[src/rtl/i2c_pkg.sv]
// Shared types and constants for the I2C write-only target receiver.
package i2c_pkg;

    typedef enum logic [2:0] {
        ST_IDLE,
        ST_ADDR,
        ST_ADDR_ACK,
        ST_DATA,
        ST_DATA_ACK,
        ST_IGNORE
    } i2c_state_t;

    localparam logic       I2C_ACK          = 1'b0;
    localparam logic       I2C_NACK         = 1'b1;
    localparam logic [6:0] I2C_GENCALL_ADDR = 7'h00;
    localparam logic       I2C_RW_WRITE     = 1'b0;

    // Open-drain enable needed to put the given acknowledge bit on SDA.
    function automatic logic oe_for(input logic ack_bit);
        return ack_bit == I2C_ACK;
    endfunction

endpackage

[src/rtl/i2c_line_filter.sv]
// Synchronizer plus glitch filter for one I2C line; emits the filtered level and edge strobes.
module i2c_line_filter #(
    parameter int SYNC_STAGES = 2,
    parameter int FILTER_LEN  = 3
) (
    input  logic clk_in,
    input  logic rstn_in,
    input  logic line_in,
    output logic level_out,
    output logic rise_out,
    output logic fall_out
);

    localparam int CNT_W = $clog2(FILTER_LEN + 1);

    logic [SYNC_STAGES-1:0] sync_q;
    logic [CNT_W-1:0]       cnt_q;
    logic                   synced;

    assign synced = sync_q[SYNC_STAGES-1];

    always_ff @(posedge clk_in or negedge rstn_in) begin
        if (!rstn_in) begin
            sync_q <= '1;
        end else begin
            sync_q[0] <= line_in;
            for (int i = 1; i < SYNC_STAGES; i++) begin
                sync_q[i] <= sync_q[i-1];
            end
        end
    end

    // The counter tracks how long the synchronized line has disagreed with the filtered level.
    always_ff @(posedge clk_in or negedge rstn_in) begin
        if (!rstn_in) begin
            level_out <= 1'b1;
            cnt_q     <= '0;
            rise_out  <= 1'b0;
            fall_out  <= 1'b0;
        end else begin
            rise_out <= 1'b0;
            fall_out <= 1'b0;
            if (synced == level_out) begin
                cnt_q <= '0;
            end else if (cnt_q == CNT_W'(FILTER_LEN - 1)) begin
                level_out <= synced;
                cnt_q     <= '0;
                rise_out  <= synced;
                fall_out  <= ~synced;
            end else begin
                cnt_q <= cnt_q + 1'b1;
            end
        end
    end

endmodule

[src/rtl/i2c_target_rx.sv]
// I2C write-only target receiver with address match, ACK generation and a one-entry byte buffer.
// Optional general-call support is enabled with the macro I2C_GENCALL_EN.
module i2c_target_rx
    import i2c_pkg::*;
#(
    parameter int SYNC_STAGES = 2,
    parameter int FILTER_LEN  = 3
) (
    input  logic       clk_in,
    input  logic       rstn_in,
    input  logic       scl_in,
    input  logic       sda_in,
    output logic       sda_oe_out,
    input  logic       enable_in,
    input  logic [6:0] own_addr_in,
    output logic [7:0] data_out,
    output logic       data_valid_out,
    input  logic       data_ready_in,
    output logic       addr_hit_out,
    output logic       stop_out,
    output logic       busy_out,
`ifdef I2C_GENCALL_EN
    output logic       gencall_out,
`endif
    output logic       overrun_out
);

`ifdef I2C_GENCALL_EN
    localparam logic GC_EN = 1'b1;
`else
    localparam logic GC_EN = 1'b0;
`endif

    logic       scl_lvl, scl_rise, scl_fall;
    logic       sda_lvl, sda_rise, sda_fall;
    logic       start_evt, stop_evt;
    logic       last_bit, is_own, is_gc, addr_ok;
    logic [7:0] full_byte;
    logic [6:0] shreg;
    logic [2:0] bitcnt;
    i2c_state_t state;

    i2c_line_filter #(.SYNC_STAGES(SYNC_STAGES), .FILTER_LEN(FILTER_LEN)) u_scl_filt (
        .clk_in    (clk_in),
        .rstn_in   (rstn_in),
        .line_in   (scl_in),
        .level_out (scl_lvl),
        .rise_out  (scl_rise),
        .fall_out  (scl_fall)
    );

    i2c_line_filter #(.SYNC_STAGES(SYNC_STAGES), .FILTER_LEN(FILTER_LEN)) u_sda_filt (
        .clk_in    (clk_in),
        .rstn_in   (rstn_in),
        .line_in   (sda_in),
        .level_out (sda_lvl),
        .rise_out  (sda_rise),
        .fall_out  (sda_fall)
    );

    // Both lines share the same delay, so SDA edges can be judged against the filtered SCL level.
    assign start_evt = sda_fall & scl_lvl;
    assign stop_evt  = sda_rise & scl_lvl;
    assign full_byte = {shreg, sda_lvl};
    assign last_bit  = scl_rise && (bitcnt == 3'd7);
    assign is_own    = (full_byte[7:1] == own_addr_in);
    assign is_gc     = GC_EN && (full_byte[7:1] == I2C_GENCALL_ADDR);
    assign addr_ok   = enable_in && (full_byte[0] == I2C_RW_WRITE) && (is_own || is_gc);

    always_ff @(posedge clk_in or negedge rstn_in) begin
        if (!rstn_in) begin
            state          <= ST_IDLE;
            shreg          <= '0;
            bitcnt         <= '0;
            sda_oe_out     <= 1'b0;
            data_out       <= '0;
            data_valid_out <= 1'b0;
            addr_hit_out   <= 1'b0;
            stop_out       <= 1'b0;
            busy_out       <= 1'b0;
            overrun_out    <= 1'b0;
        end else begin
            addr_hit_out <= 1'b0;
            stop_out     <= 1'b0;
            if (data_valid_out && data_ready_in) begin
                data_valid_out <= 1'b0;
            end

            if (!enable_in) begin
                state       <= ST_IDLE;
                bitcnt      <= '0;
                sda_oe_out  <= 1'b0;
                busy_out    <= 1'b0;
                overrun_out <= 1'b0;
            end else if (stop_evt) begin
                state      <= ST_IDLE;
                sda_oe_out <= 1'b0;
                stop_out   <= busy_out;
                busy_out   <= 1'b0;
            end else if (start_evt) begin
                state      <= ST_ADDR;
                bitcnt     <= '0;
                sda_oe_out <= 1'b0;
                busy_out   <= 1'b0;
            end else begin
                case (state)
                    ST_IDLE: begin
                    end
                    ST_ADDR: begin
                        if (scl_rise) begin
                            shreg  <= full_byte[6:0];
                            bitcnt <= bitcnt + 3'd1;
                            if (last_bit) begin
                                if (addr_ok) begin
                                    addr_hit_out <= 1'b1;
                                    busy_out     <= 1'b1;
                                    state        <= ST_ADDR_ACK;
                                end else begin
                                    state <= ST_IGNORE;
                                end
                            end
                        end
                    end
                    // First SCL fall starts driving the ACK, the next one ends the ACK clock.
                    ST_ADDR_ACK, ST_DATA_ACK: begin
                        if (scl_fall) begin
                            if (!sda_oe_out) begin
                                sda_oe_out <= oe_for(I2C_ACK);
                            end else begin
                                sda_oe_out <= oe_for(I2C_NACK);
                                bitcnt     <= '0;
                                state      <= ST_DATA;
                            end
                        end
                    end
                    ST_DATA: begin
                        if (scl_rise) begin
                            shreg  <= full_byte[6:0];
                            bitcnt <= bitcnt + 3'd1;
                            if (last_bit) begin
                                if (!data_valid_out || data_ready_in) begin
                                    data_out       <= full_byte;
                                    data_valid_out <= 1'b1;
                                    state          <= ST_DATA_ACK;
                                end else begin
                                    overrun_out <= 1'b1;
                                    state       <= ST_IGNORE;
                                end
                            end
                        end
                    end
                    ST_IGNORE: begin
                        sda_oe_out <= 1'b0;
                    end
                    default: begin
                        state <= ST_IDLE;
                    end
                endcase
            end
        end
    end

`ifdef I2C_GENCALL_EN
    always_ff @(posedge clk_in or negedge rstn_in) begin
        if (!rstn_in) begin
            gencall_out <= 1'b0;
        end else if (!enable_in || start_evt || stop_evt) begin
            gencall_out <= 1'b0;
        end else if ((state == ST_ADDR) && last_bit && addr_ok) begin
            gencall_out <= is_gc;
        end
    end
`endif

endmodule
[config.mk]
export PLATFORM = ihp-sg13g2
export DESIGN_NAME = i2c_target_rx
export DESIGN_NICKNAME = d
export VERILOG_FILES = /design/src/rtl/i2c_pkg.sv /design/src/rtl/i2c_line_filter.sv /design/src/rtl/i2c_target_rx.sv
export SDC_FILE = /design/constraint.sdc
export NUM_CORES = 1
export LEC_CHECK = 0
export BUFFER_PORTS_ARGS = -buffer_cell sg13g2_buf_2
export CAP_MARGIN = 10
export CORE_ASPECT_RATIO = 2
export CORE_UTILIZATION = 30
export CTS_BUF_LIST = sg13g2_buf_16
export CTS_CLUSTER_SIZE = 8
export DETAILED_ROUTE_END_ITERATION = 10
export SKIP_LAST_GASP = 1
export SLEW_MARGIN = 20
export SYNTH_ARGS = -nofsm -noshare
export SYNTH_HDL_FRONTEND = slang
export SYNTH_SLANG_ARGS = --single-unit
[constraint.sdc]
create_clock -name clk_in -period 1.6 [get_ports clk_in]
set_clock_uncertainty 0.2 [all_clocks]
set_input_delay 0.32 -clock clk_in [delete_from_list [all_inputs] [get_ports clk_in]]
set_output_delay 0.32 -clock clk_in [all_outputs]
set_load 0.01 [all_outputs]
# After elaboration in Yosys (flattened, before gate mapping)
# Cells that the tools add are included.
[classes] addsub=3 reduce_logical=19 n_lt_le_gt_ge=0 div=0 n_bitwise=9 n_eq_ne=33 mul=0 shift=0 muxes=68
[ops] cell="two-way mux 3 bit" count=16
[ops] cell="two-way mux 1 bit" count=45
[ops] cell="!= test 4 x 1 -> 1 bit (second input constant)" count=4
[ops] cell="!= test 5 x 4 -> 1 bit (second input constant)" count=3
[ops] cell="!= test 5 bit (second input constant)" count=3
[ops] cell="AND reduction 7 bit" count=2
[ops] cell="!= test 4 x 2 -> 1 bit (second input constant)" count=3
[ops] cell="case mux 3 bit (4 select lines)" count=1
[ops] cell="AND reduction 5 bit" count=2
[ops] cell="== test 3 bit (second input constant)" count=3
[ops] cell="two-way mux 2 bit" count=4
[ops] cell="== test 7 bit" count=1
[ops] cell="inverter 1 bit" count=7
[ops] cell="== test 3 x 2 -> 1 bit (second input constant)" count=2
[ops] cell="!= test 2 x 1 -> 1 bit (second input constant)" count=3
[ops] cell="!= test 2 bit (second input constant)" count=3
[ops] cell="case mux 3 bit (2 select lines)" count=1
[ops] cell="AND reduction 2 bit" count=3
[ops] cell="AND reduction 6 bit" count=1
[ops] cell="OR reduction 2 bit" count=3
[ops] cell="!= test 5 x 1 -> 1 bit (second input constant)" count=1
[ops] cell="adder 2 x 1 -> 2 bit (second input constant)" count=2
[ops] cell="== test 2 bit (second input constant)" count=2
[ops] cell="logical AND 1 bit" count=4
[ops] cell="other kinds (11)" count=13
[totals] latch_bits=0 rom_bits=0 regBits=41 wordCells=152 in_bits=13 mem_bits_rw=0 memories=0 out_inout_bits=14

# Longest topological paths before layout
# Gate-level depths: netlist of the first run.
[logic_depth] depth_word=10 ltp_mapped=7 mapped_depth_nobuf=4

# Cells and area by module
# A second synthesis of the first run with hierarchy kept.
[hier_totals] cells_unflattened=166 area_unflattened_um2=3345.7
[by_module_without_submodules] mod="i2c_target_rx" cells_each=130 n_inst=1 area_per_inst_um2=2449.4 seq_area_each_um2=1322.7
[by_module_without_submodules] mod="i2c_line_filter" cells_each=18 n_inst=2 area_per_inst_um2=448.2 seq_area_each_um2=342.9

# Worst setup path before layout of the first run
# Ideal clock, no wire load.
[synth_timing] path_type="input-to-reg" startpoint="input port own_addr_in[0]" endpoint="register state[1]" setup_time_ps=138 n_path_buf=0 setup_slack_ps=371 stages=4 arrival_ps=891 required_time_ps=1262 cell_sequence="xor2_1 nor4_1 nand3_1 a221oi_1"
[synth_between] elab_chain_len=9
[synth_rtl] element="start: declaration" line_no="i2c_target_rx.sv:15" rtl="input logic [6:0] own_addr_in,"
[synth_rtl] element="== test 7 bit" line_no="i2c_target_rx.sv:66" rtl="assign is_own = (full_byte[7:1] == own_addr_in);"
[synth_rtl] element="logical AND 1 bit" line_no="i2c_target_rx.sv:68" rtl="assign addr_ok = enable_in && (full_byte[0] == I2C_RW_WRITE) && (is_own || is_gc);"
[synth_rtl] element="two-way mux 3 bit" line_no="i2c_target_rx.sv:114" rtl="if (addr_ok) begin"
[synth_rtl] element="two-way mux 3 bit" line_no="i2c_target_rx.sv:113" rtl="if (last_bit) begin"
[synth_rtl] element="two-way mux 3 bit" line_no="i2c_target_rx.sv:110" rtl="if (scl_rise) begin"
[synth_rtl] element="case mux 3 bit (4 select lines)" line_no="i2c_target_rx.sv:106" rtl="case (state)"
[synth_rtl] element="two-way mux 3 bit" line_no="i2c_target_rx.sv:100" rtl="end else if (start_evt) begin"
[synth_rtl] element="two-way mux 3 bit" line_no="i2c_target_rx.sv:95" rtl="end else if (stop_evt) begin"
[synth_rtl] element="two-way mux 3 bit" line_no="i2c_target_rx.sv:89" rtl="if (!enable_in) begin"
[synth_rtl] element="end signal: assignment" line_no="i2c_target_rx.sv:90" rtl="state <= ST_IDLE;"
[synth_rtl] element="end signal: assignment" line_no="i2c_target_rx.sv:96" rtl="state <= ST_IDLE;"
[synth_rtl] element="end signal: assignment" line_no="i2c_target_rx.sv:101" rtl="state <= ST_ADDR;"
[synth_rtl] element="end: declaration" line_no="i2c_target_rx.sv:41" rtl="i2c_state_t state;"
# Every way passes these cells. The select of a mux whose other input is x is not followed.
# A chain may end at the register's enable or synchronous reset.

# Worst setup path in the final report of the first run
[layout_timing] startpoint="register shreg[3]" endpoint="register busy_out"
[layout_between] elab_chain_len=4
[layout_rtl] element="start: declaration" line_no="i2c_target_rx.sv:39" rtl="logic [6:0] shreg;"
[layout_rtl] element="start signal: assignment" line_no="i2c_target_rx.sv:111" rtl="shreg <= full_byte[6:0];"
[layout_rtl] element="start signal: assignment" line_no="i2c_target_rx.sv:138" rtl="shreg <= full_byte[6:0];"
[layout_rtl] element="== test 7 bit" line_no="i2c_target_rx.sv:66"
[layout_rtl] element="logical AND 1 bit" line_no="i2c_target_rx.sv:68"
[layout_rtl] element="!= test 4 x 1 -> 1 bit (no source line)"
[layout_rtl] element="AND reduction 4 bit (no source line)"
[layout_rtl] element="end signal: assignment" line_no="i2c_target_rx.sv:80" rtl="busy_out <= 1'b0;"
[layout_rtl] element="end signal: assignment" line_no="i2c_target_rx.sv:93" rtl="busy_out <= 1'b0;"
[layout_rtl] element="end signal: assignment" line_no="i2c_target_rx.sv:99" rtl="busy_out <= 1'b0;"
[layout_rtl] element="end: declaration" line_no="i2c_target_rx.sv:21" rtl="output logic busy_out,"
# Every way passes these cells.

==> run_results.csv, run 1 <==
group,metric,value,unit
clock_tree,htree_num_levels,3,
floorplanning,core_region_area,11100,um^2
cells_and_area,total_number_of_nets_in_the_final_design,231,
route,metal4WireLength,212,um
yosys,ys_types,26,
floorplanning,die_x,111,um
floorplanning,number_of_standard_cell_rows_in_the_floorplan,39,
global_route,grt_max_degree,9,
floorplanning,vertical_extent_of_the_die,187,um
timing,setup_viol,0,
route,vias,1394,
yosys,synth_top_cell_area_share,0.578,
yosys,synthesis.instances,173,
timing,finalHoldViolCount,0,
floorplanning,initial_utilization,0.313,
clock_tree,cts_hold_buf,2,
cells_and_area,post-route-cell-area,4180,um^2
floorplanning,floorplan.die_area,20800,um^2
clock_tree,setup_fix_bufs_post_cts,0,
placement,dpl-instance-area,3700,um^2
pwr,power_density,683,nW/um^2
clock_tree,post_cts.resized_instances,0,
placement,place_congestion,0.464,
global_route,number_of_global_route_vias_before_repair,1421,
flow_run,timing.max_cap.violations,0,
yosys,synth.top_cells.by_count,"41 x sg13g2_dfrbpq_1, 16 x sg13g2_mux2_1, 13 x sg13g2_inv_1, 13 x sg13g2_nand2b_1, 10 x sg13g2_nor2_1",
timing,fin_tns_setup,0,ns
worst_setup_path,worst_path_cell_with_the_longest_stage_delay,"sg13g2_nor4_1",
pwr,static-leakage-power,453,nW
yosys,postSynth.topFlopCell,"sg13g2_dfrbpq_1",
floorplanning,tapcell.inserted,0,
yosys,syn-num-nets,186,
global_route,global_route.usage.total,0.0463,
worst_setup_path,end_kind,"flip-flop",
yosys,post_synth_main_area_contributors,"sg13g2_dfrbpq_1 58%, sg13g2_mux2_1 8.4%, sg13g2_nand2b_1 3.4%",
route,detailroute.wirelength.metal3,1.89,mm
clock_tree,numClockSinks,41,
pwr,worst_vdd_drop,4.50,mV
cells_and_area,area_growth_from_synthesis_to_final_layout,20.4,%
route,drt_pre_antenna_iters,4,
placement,io_buffer_count,26,
route,drt_drc_violations_left,0,
yosys,synth_area_per_cell,20.1,um^2
route,average_wire_per_cell_in_the_routed_design,28.1,um
clock_tree,cts-buffers-inserted,9,
worst_setup_path,timing.critical_path.cells,"xor2_1, nor4_1, nand4_1, a21oi_1",
cells_and_area,n_antenna_cell,0,
global_route,grt_first_pass_wirelength,9.94,mm
yosys,synth.largest_area_cell,"sg13g2_dfrbpq_1",
timing,maxSlewHeadroom,0.860,
worst_hold_path,min-delay-path-class,"flip-flop to flip-flop",
worst_setup_path,critPathLaunchType,"flip-flop",
timing,rsz_0062_raised_after_global_routing,"no",
yosys,syn-cell-area,3470,um^2
worst_setup_path,cp_max_fo,4,
timing,max_slew.worst_pin.slew,0.350,ns
yosys,synth.yosys.warnings,1,
route,drt.antenna.violating_nets,0,
yosys,yosysSeqAreaShare,0.578,
yosys,synthMostInstantiatedCell,"sg13g2_dfrbpq_1",
worst_setup_path,critical-path-top-delay-family,"simple AND/OR/NAND/NOR gates",
cells_and_area,multi_input_comb_area,1300,um^2
route,drt_wl_total,6.27,mm
yosys,ys_seq_elements,41,
route,avgViaCountPerCell,6.25,
clock_tree,clock_path_buffers,2,
cells_and_area,fillCellCount,725,
worst_setup_path,number_of_buffers_and_inverters_on_the_critical_path,0,
placement,dp_hpwl,4.82,mm
timing,final-max-slew-violation-count,0,
timing,final_period_minus_worst_setup_slack,1.36,ns
global_route,grt_overflow_total,0,
clock_tree,cts.root.buffer_cell,"sg13g2_buf_16",
route,first_iter_violations,152,
clock_tree,clk_pin_slew_worst_paths,0.02,ns
route,wl_metal2,4.17,mm
worst_setup_path,worst_ep_arrival_time,1.19,ns
cells_and_area,post_route_cells_drive_above_1_share,0.202,
route,top_signal_layer_used,"Metal4",
timing,post-route-period-util,0.849,
floorplanning,io_pins,27,
timing,drv_fanout,0,
clock_tree,cts_tree,"done",
cells_and_area,sequential_cell_area,2010,um^2
worst_setup_path,path_class,"flip-flop to flip-flop",
worst_setup_path,timing.critical_path.required,1.43,ns
global_route,antenna_found_initial,0,
clock_tree,worst_skew_pair.late_latency,0.16,ns
worst_setup_path,critPathMaxStageDelay,0.33,ns
run_status,run_status,"finished, final reports clean",
timing,holdWs,0.0584,ns
timing,clock.fmax,0.737,GHz
[final cells by class]
cell class / instances / area share
clock buffers: 9 / 0.0976
clock inverters: 7 / 0.00911
multi-input cells: 114 / 0.311
flip-flops and latches: 41 / 0.480
inverters: 13 / 0.0169
repair buffers: 39 / 0.0846
[cell usage in the layout (no fill, tap or decap), types with 4 or more instances in the layout]
cell type,n
sg13g2_a21oi_1,8
sg13g2_a221oi_1,7
sg13g2_and2_1,4
sg13g2_buf_1,8
sg13g2_buf_16,9
sg13g2_buf_2,29
sg13g2_dfrbpq_1,41
sg13g2_inv_1,20
sg13g2_mux2_1,16
sg13g2_nand2_1,7
sg13g2_nand2b_1,13
sg13g2_nand3_1,4
sg13g2_nand3b_1,4
sg13g2_nor2_1,10
sg13g2_o21ai_1,8
sg13g2_xor2_1,8
[per-stage QoR]
stage,util,setup WS (ns),power [mW],instances
floorplan,-,0.371,1.64,173
global route,0.376,0.107,2.95,223
global placement,0.333,0.123,1.69,205
finish,0.376,0.242,2.86,223
detailed placement,0.333,0.108,1.70,205
CTS,0.376,0.237,2.87,223
[cell families (layout without fill, tap and decap cells)]
kind of cell    Yosys count  count (layout)  share of synthesized area
compound gates           27              27                     0.0852
xor+xnor                  8               8                     0.0334
buf+inv                  18              68                     0.0465
flops                    41              41                      0.578
mux                      16              16                     0.0836
simple gates             63              63                      0.173
[registers in the layout, indices dropped and copies added (netlist names)]
name,flops
u_sda_filt.sync_q,2
u_sda_filt.cnt_q,2
shreg,7
u_scl_filt.rise_out,1
bitcnt,3
u_scl_filt.cnt_q,2
overrun_out,1
u_sda_filt.rise_out,1
data_out,8
sda_oe_out,1
u_scl_filt.sync_q,2
addr_hit_out,1
busy_out,1
u_scl_filt.fall_out,1
stop_out,1
u_scl_filt.level_out,1
u_sda_filt.level_out,1
u_sda_filt.fall_out,1
data_valid_out,1
state,3
[layer usage]
| layer | global-route usage | up-vias |
|---|---|---|
| Metal5 | 0 | - |
| Metal4 | 0 | 0 |
| Metal3 | 0.0500 | 36 |
| Metal2 | 0.149 | 629 |
| Metal1 | - | 729 |
[power breakdown]
part | internal [mW] | switching, mW
Clock | 0.829 | 0.338
Sequential | 1.49 | 0.0353
Combinational | 0.0786 | 0.0874
Total | 2.40 | 0.461
[final timing paths]
check,from,endpoint,slack [ns],cells after the start
min reg2reg,u_sda_filt.cnt_q[0],u_sda_filt.cnt_q[0],0.06,1
min in group asynchronous,rstn_in,u_sda_filt.cnt_q[1],0.19,1
min,u_sda_filt.cnt_q[0],u_sda_filt.cnt_q[0],0.06,1
max reg2reg,shreg[3],busy_out,0.24,4
max,shreg[3],busy_out,0.24,4
max in group asynchronous,rstn_in,shreg[6],0.63,3
[worst reg2reg max path: cells and delay by family, from the launching register on]
family	cells	stage delay, ns
compound gates	1	0.12
simple gates	2	0.57
xor+xnor	1	0.12
flops	1	0.21
Note: power is estimated with default switching activity, not from simulation.
==> run 2: changes to the inputs <==
clock period = 1.4 ns   (was 1.6 ns; I/O delays follow)
==> run 2 against run 1 <==
Against the previous run:
- die area stayed put
- cell area is 1.3% higher
- worst setup slack worse by 0.16 ns
- combinational power is 14% higher
- global-route usage is 0.075 points lower
- largest power group unchanged
- worst hold slack worse by 0.032 ns
- total power is 14% higher
- critical path depth is 1 higher
- routed wire length is 0.72% lower
- critical path type unchanged
- sequential power is 14% higher
- clock-buffer cell count stayed put
==> run_results.csv, run 2 (same netlist as run 1, synthesis figures left out) <==
group,metric,value,unit
clock_tree,htree_num_levels,3,
timing,setup_viol,0,
global_route,grt_first_pass_wirelength,9.60,mm
floorplanning,vertical_extent_of_the_die,187,um
global_route,number_of_global_route_vias_before_repair,1362,
global_route,grt_max_degree,9,
worst_setup_path,worst_ep_arrival_time,1.16,ns
pwr,power_density,768,nW/um^2
worst_setup_path,end_kind,"flip-flop",
placement,dp_hpwl,5.02,mm
floorplanning,io_pins,27,
worst_setup_path,timing.critical_path.required,1.24,ns
cells_and_area,mostFrequentLayoutCells,"41 x sg13g2_dfrbpq_1, 28 x sg13g2_buf_2, 20 x sg13g2_inv_1",
clock_tree,cts-buffers-inserted,9,
global_route,grtUsagemetal2,0.144,
global_route,grt_overflow_total,0,
timing,final-max-slew-violation-count,0,
clock_tree,worst_skew_pair.late_latency,0.16,ns
timing,drv_fanout,0,
route,first_iter_violations,95,
timing,holdWs,0.0263,ns
worst_setup_path,critPathMaxStageDelay,0.27,ns
clock_tree,numClockSinks,41,
worst_setup_path,timing.critical_path.cells,"nor2_1, o21ai_1, nand3b_1, buf_4, mux2_1",
cells_and_area,post_route_cells_drive_above_1_share,0.201,
worst_setup_path,cp_max_fo,8,
pwr,static-leakage-power,455,nW
timing,clock.fmax,0.758,GHz
clock_tree,clk_pin_slew_worst_paths,0.02,ns
worst_hold_path,whs_path_cells,2,
floorplanning,initial_utilization,0.313,
cells_and_area,n_antenna_cell,0,
timing,maxSlewHeadroom,0.874,
timing,rsz_0062_raised_after_global_routing,"no",
route,drt_pre_antenna_iters,4,
run_status,run_status,"finished, final reports clean",
global_route,global_route.usage.total,0.0455,
floorplanning,tapcell.inserted,0,
clock_tree,clock_path_buffers,2,
cells_and_area,reg.largest.list,"data_out: 8 flops, shreg: 7 flops",
timing,fin_tns_setup,0,ns
cells_and_area,total_number_of_nets_in_the_final_design,237,
floorplanning,floorplan.die_area,20800,um^2
global_route,global_route.peak_usage_layer,"Metal2",
floorplanning,number_of_standard_cell_rows_in_the_floorplan,39,
route,vias,1429,
clock_tree,cts.root.buffer_cell,"sg13g2_buf_16",
global_route,grt_util_metal3,0.0514,
pwr,worst_vdd_drop,6.61,mV
worst_setup_path,r2r_cells,5,
worst_hold_path,min-delay-path-class,"primary input to flip-flop",
placement,io_buffer_count,26,
cells_and_area,largest_register,"data_out",
global_route,antenna_found_initial,0,
timing,final_period_minus_worst_setup_slack,1.32,ns
route,avgViaCountPerCell,6.24,
route,average_wire_per_cell_in_the_routed_design,27.2,um
cells_and_area,fillCellCount,688,
worst_setup_path,worst_path_cell_with_the_longest_stage_delay,"sg13g2_o21ai_1",
route,drt.antenna.violating_nets,0,
flow_run,timing.max_cap.violations,0,
timing,post-route-period-util,0.942,
clock_tree,cts_tree,"done",
floorplanning,die_x,111,um
route,drt_wl_total,6.22,mm
route,drt_drc_violations_left,0,
timing,finalHoldViolCount,0,
worst_setup_path,critPathLaunchType,"flip-flop",
timing,max_slew.worst_pin.slew,0.317,ns
global_route,metal4_usage,0,
clock_tree,post_cts.resized_instances,0,
cells_and_area,largest_register_ffs,8,
placement,place_congestion,0.463,
cells_and_area,area_growth_from_synthesis_to_final_layout,22.0,%
floorplanning,core_region_area,11100,um^2
worst_setup_path,path_class,"flip-flop to flip-flop",
cells_and_area,final_common_cell,"sg13g2_dfrbpq_1",
run 2: changes by cell type in the layout (fill, tap and decap cells not counted), sizes merged:
| cell | previous run | this run |
|---|---|---|
| buf | 46 | 52 |
run 2: worst paths after layout:
kind / startpoint / to / slack, ns
max in group asynchronous: rstn_in / data_out[6] / 0.51
min in group asynchronous: rstn_in / u_sda_filt.level_out / 0.17
setup / recovery: u_sda_filt.fall_out / data_out[4] / 0.08
hold reg to reg: u_sda_filt.cnt_q[0] / u_sda_filt.cnt_q[0] / 0.06
setup reg to reg: u_sda_filt.fall_out / data_out[4] / 0.08
hold / removal: sda_in / u_sda_filt.sync_q[0] / 0.03
run 2: worst max-delay path, delay by kind of cell, from the launching register on:
kind	cells	cell delay (ns)
mux	1	0.17
flops	1	0.20
buf+inv	1	0.14
compound gates	1	0.27
simple gates	2	0.21
run 2: report_power, final:
| part | internal, mW | total, mW | switching, mW |
|---|---|---|---|
| logic | 0.0925 | 0.189 | 0.0961 |
| clock network | 0.947 | 1.32 | 0.377 |
| registers | 1.70 | 1.74 | 0.0411 |
| total | 2.74 | 3.26 | 0.514 |
run 2: cell type report:
class / count / area, um^2 / share of cell area
Sequential cell: 41 / 2010 / 0.474
Multi-Input combinational cell: 114 / 1300 / 0.307
Timing Repair Buffer: 45 / 410 / 0.0967
Clock buffer: 9 / 408 / 0.0963
Inverter: 13 / 70.8 / 0.0167
Clock inverter: 7 / 38.1 / 0.00899
run 2: routing by layer:
layer | share of wire | wire (um) | vias up
Metal2 | 0.61 | 3790 | 622
Metal4 | 0.073 | 452 | 0
Metal3 | 0.32 | 1980 | 61
Metal1 | - | - | 746
Metal5 | 0 | 0 | -
run 2: what timing repair did:
item	in CTS	in global routing
setup buffers	0	0
hold buffers	2	0
endpoints found under the hold margin	2	0
run 2: stage by stage:
stage / setup slack, ns / total power, mW / std cells / util / area, um^2
finish: 0.0814 / 3.26 / 229 / 0.382 / 4240
global route: 0.00337 / 3.36 / 229 / 0.382 / 4240
CTS: 0.0736 / 3.28 / 229 / 0.382 / 4240
detailed placement: 0.0291 / 1.94 / 211 / 0.338 / 3760
global placement: 0.0419 / 1.94 / 211 / 0.338 / 3760
floorplan: 0.211 / 1.87 / 173 / - / 3470
==> run 3: changes to the inputs <==
CORE_UTILIZATION = 40   (was 30)
SLEW_MARGIN = not set   (was 20)
==> run 3 against run 2 <==
Against the previous run:
- cell count up 0.87%
- core utilization rose by 12 points
- non-clock buffer count increased by 2
- clock power about the same
- critical path depth unchanged
- worst hold slack worse by 0.026 ns
- via count increased by 1.8%
- first-iteration DRC count grew 11%
- highest routed layer unchanged
==> run_results.csv, run 3 (same netlist as run 1, synthesis figures left out) <==
group,metric,value,unit
timing,final_period_minus_worst_setup_slack,1.29,ns
global_route,number_of_global_route_vias_before_repair,1407,
route,avgViaCountPerCell,6.30,
timing,final-max-slew-violation-count,0,
pwr,switching_power,0.512,mW
worst_setup_path,number_of_buffers_and_inverters_on_the_critical_path,1,
cells_and_area,utilization,0.504,
route,average_wire_per_cell_in_the_routed_design,25.7,um
cells_and_area,post_route_cells_drive_above_1_share,0.190,
floorplanning,tapcell.inserted,0,
floorplanning,floorplan.die_area,16800,um^2
worst_hold_path,min-delay-path-class,"flip-flop to flip-flop",
cells_and_area,final_common_cell,"sg13g2_dfrbpq_1",
pwr,worst_vdd_drop,12.0,mV
clock_tree,htree_num_levels,3,
floorplanning,core_region_area,8390,um^2
worst_setup_path,end_kind,"flip-flop",
clock_tree,worst_skew_pair.late_latency,0.16,ns
pwr,seq_power_share,0.535,
global_route,grt_overflow_total,0,
floorplanning,vertical_extent_of_the_die,167,um
global_route,antenna_found_initial,0,
pwr,power_frac_clock,0.408,
cells_and_area,largest_register,"data_out",
pwr,power_switching_share,0.157,
run_status,run_status,"finished, final reports clean",
route,drt_drc_violations_left,0,
timing,post-route-period-util,0.920,
global_route,grt_max_degree,9,
pwr,cell_internal_power,2.74,mW
worst_setup_path,worst_path_cell_with_the_longest_stage_delay,"sg13g2_dfrbpq_1",
placement,dp_hpwl,4.58,mm
cells_and_area,reg.largest.list,"data_out: 8 flops, shreg: 7 flops",
timing,finalHoldViolCount,0,
clock_tree,cts-buffers-inserted,9,
worst_setup_path,cp_max_fo,6,
cells_and_area,n_antenna_cell,0,
timing,max_slew.worst_pin.slew,0.244,ns
worst_setup_path,path_class,"flip-flop to flip-flop",
timing,rsz_0062_raised_after_global_routing,"no",
clock_tree,clock_path_buffers,2,
placement,io_buffer_count,26,
floorplanning,die_x,101,um
timing,holdWs,0.000137,ns
pwr,p_comb_frac,0.058,
cells_and_area,largest_register_ffs,8,
floorplanning,initial_utilization,0.414,
floorplanning,number_of_standard_cell_rows_in_the_floorplan,34,
clock_tree,cts_tree,"done",
timing,setup_viol,0,
pwr,static-leakage-power,284,nW
worst_setup_path,timing.critical_path.required,1.24,ns
worst_setup_path,critPathMaxStageDelay,0.24,ns
cells_and_area,fillCellCount,482,
route,first_iter_violations,105,
global_route,grt_first_pass_wirelength,9.40,mm
timing,maxSlewHeadroom,0.903,
route,drt.antenna.violating_nets,0,
cells_and_area,total_number_of_nets_in_the_final_design,239,
cells_and_area,mostFrequentLayoutCells,"41 x sg13g2_dfrbpq_1, 28 x sg13g2_buf_2, 20 x sg13g2_inv_1",
floorplanning,io_pins,27,
route,drt_wl_total,5.93,mm
worst_setup_path,critical-path-top-delay-family,"simple AND/OR/NAND/NOR gates",
pwr,power_density,768,nW/um^2
cells_and_area,area_growth_from_synthesis_to_final_layout,21.8,%
global_route,global_route.usage.total,0.0530,
timing,clock.fmax,0.777,GHz
clock_tree,clk_pin_slew_worst_paths,0.02,ns
timing,fin_tns_setup,0,ns
placement,place_congestion,0.463,
worst_setup_path,timing.critical_path.cells,"nand4_1, nor2_2, nand3b_1, buf_2, mux2_1",
clock_tree,numClockSinks,41,
route,vias,1455,
worst_setup_path,worst_ep_arrival_time,1.13,ns
route,drt_pre_antenna_iters,4,
worst_setup_path,critPathLaunchType,"flip-flop",
timing,drv_fanout,0,
clock_tree,cts.root.buffer_cell,"sg13g2_buf_16",
flow_run,timing.max_cap.violations,0,
run 3: cell types whose count changed in the layout (fill, tap and decap cells not counted), sizes merged:
cell / delta
buf: +3
dlygate4sd3: -1
run 3: cell type report:
| class | count | area, um^2 | area share |
|---|---|---|---|
| sequential | 41 | 2010 | 0.475 |
| timing repair buffer | 47 | 401 | 0.0948 |
| multi-input combinational | 114 | 1300 | 0.308 |
| inverter | 13 | 70.8 | 0.0167 |
| clock buffer | 9 | 408 | 0.0965 |
| clock inverter | 7 | 38.1 | 0.00901 |
run 3: path summary, 6_finish.rpt:
check | slack, ns | endpoint | startpoint | cells past startpoint
min reg2reg | 0.0001 | u_sda_filt.sync_q[1] | u_sda_filt.sync_q[0] | 0
max in group asynchronous | 0.55 | state[2] | rstn_in | 2
max | 0.11 | data_out[3] | bitcnt[0] | 5
min | 0.0001 | u_sda_filt.sync_q[1] | u_sda_filt.sync_q[0] | 0
min in group asynchronous | 0.14 | shreg[0] | rstn_in | 1
max reg2reg | 0.11 | data_out[3] | bitcnt[0] | 5
run 3: per-layer routing:
metal	vias to the layer above	global-route usage	wire (um)
Metal1	747	-	-
Metal2	654	0.166	3610
Metal3	54	0.0618	1950
Metal4	0	0	367
Metal5	-	0	0
run 3: per-stage QoR:
step                cells  total power [mW]  area [um^2]  worst slack, ns
floorplan             173              1.87         3470            0.211
global placement      214              1.93         3760           0.0161
detailed placement    214              1.94         3760          0.00304
CTS                   231              3.27         4230           0.0566
global route          231              3.35         4230           0.0117
finish                231              3.25         4230            0.113
run 3: power groups by stage:
stage	Sequential [mW]	Clock (mW)	Combinational, mW
after CTS	1.74	1.35	0.189
after detailed placement	1.75	0	0.186
after global placement	1.75	0	0.184
after floorplan	1.74	0	0.130
after global routing	1.75	1.39	0.213
final	1.74	1.32	0.187
run 3: what timing repair did:
action | in CTS | in global routing
gates resized for setup | 0 | 1
setup buffers | 0 | 0
endpoints found under the hold margin | 1 | 0
hold buffers | 1 | 0
setup endpoints to repair | 0 | 6
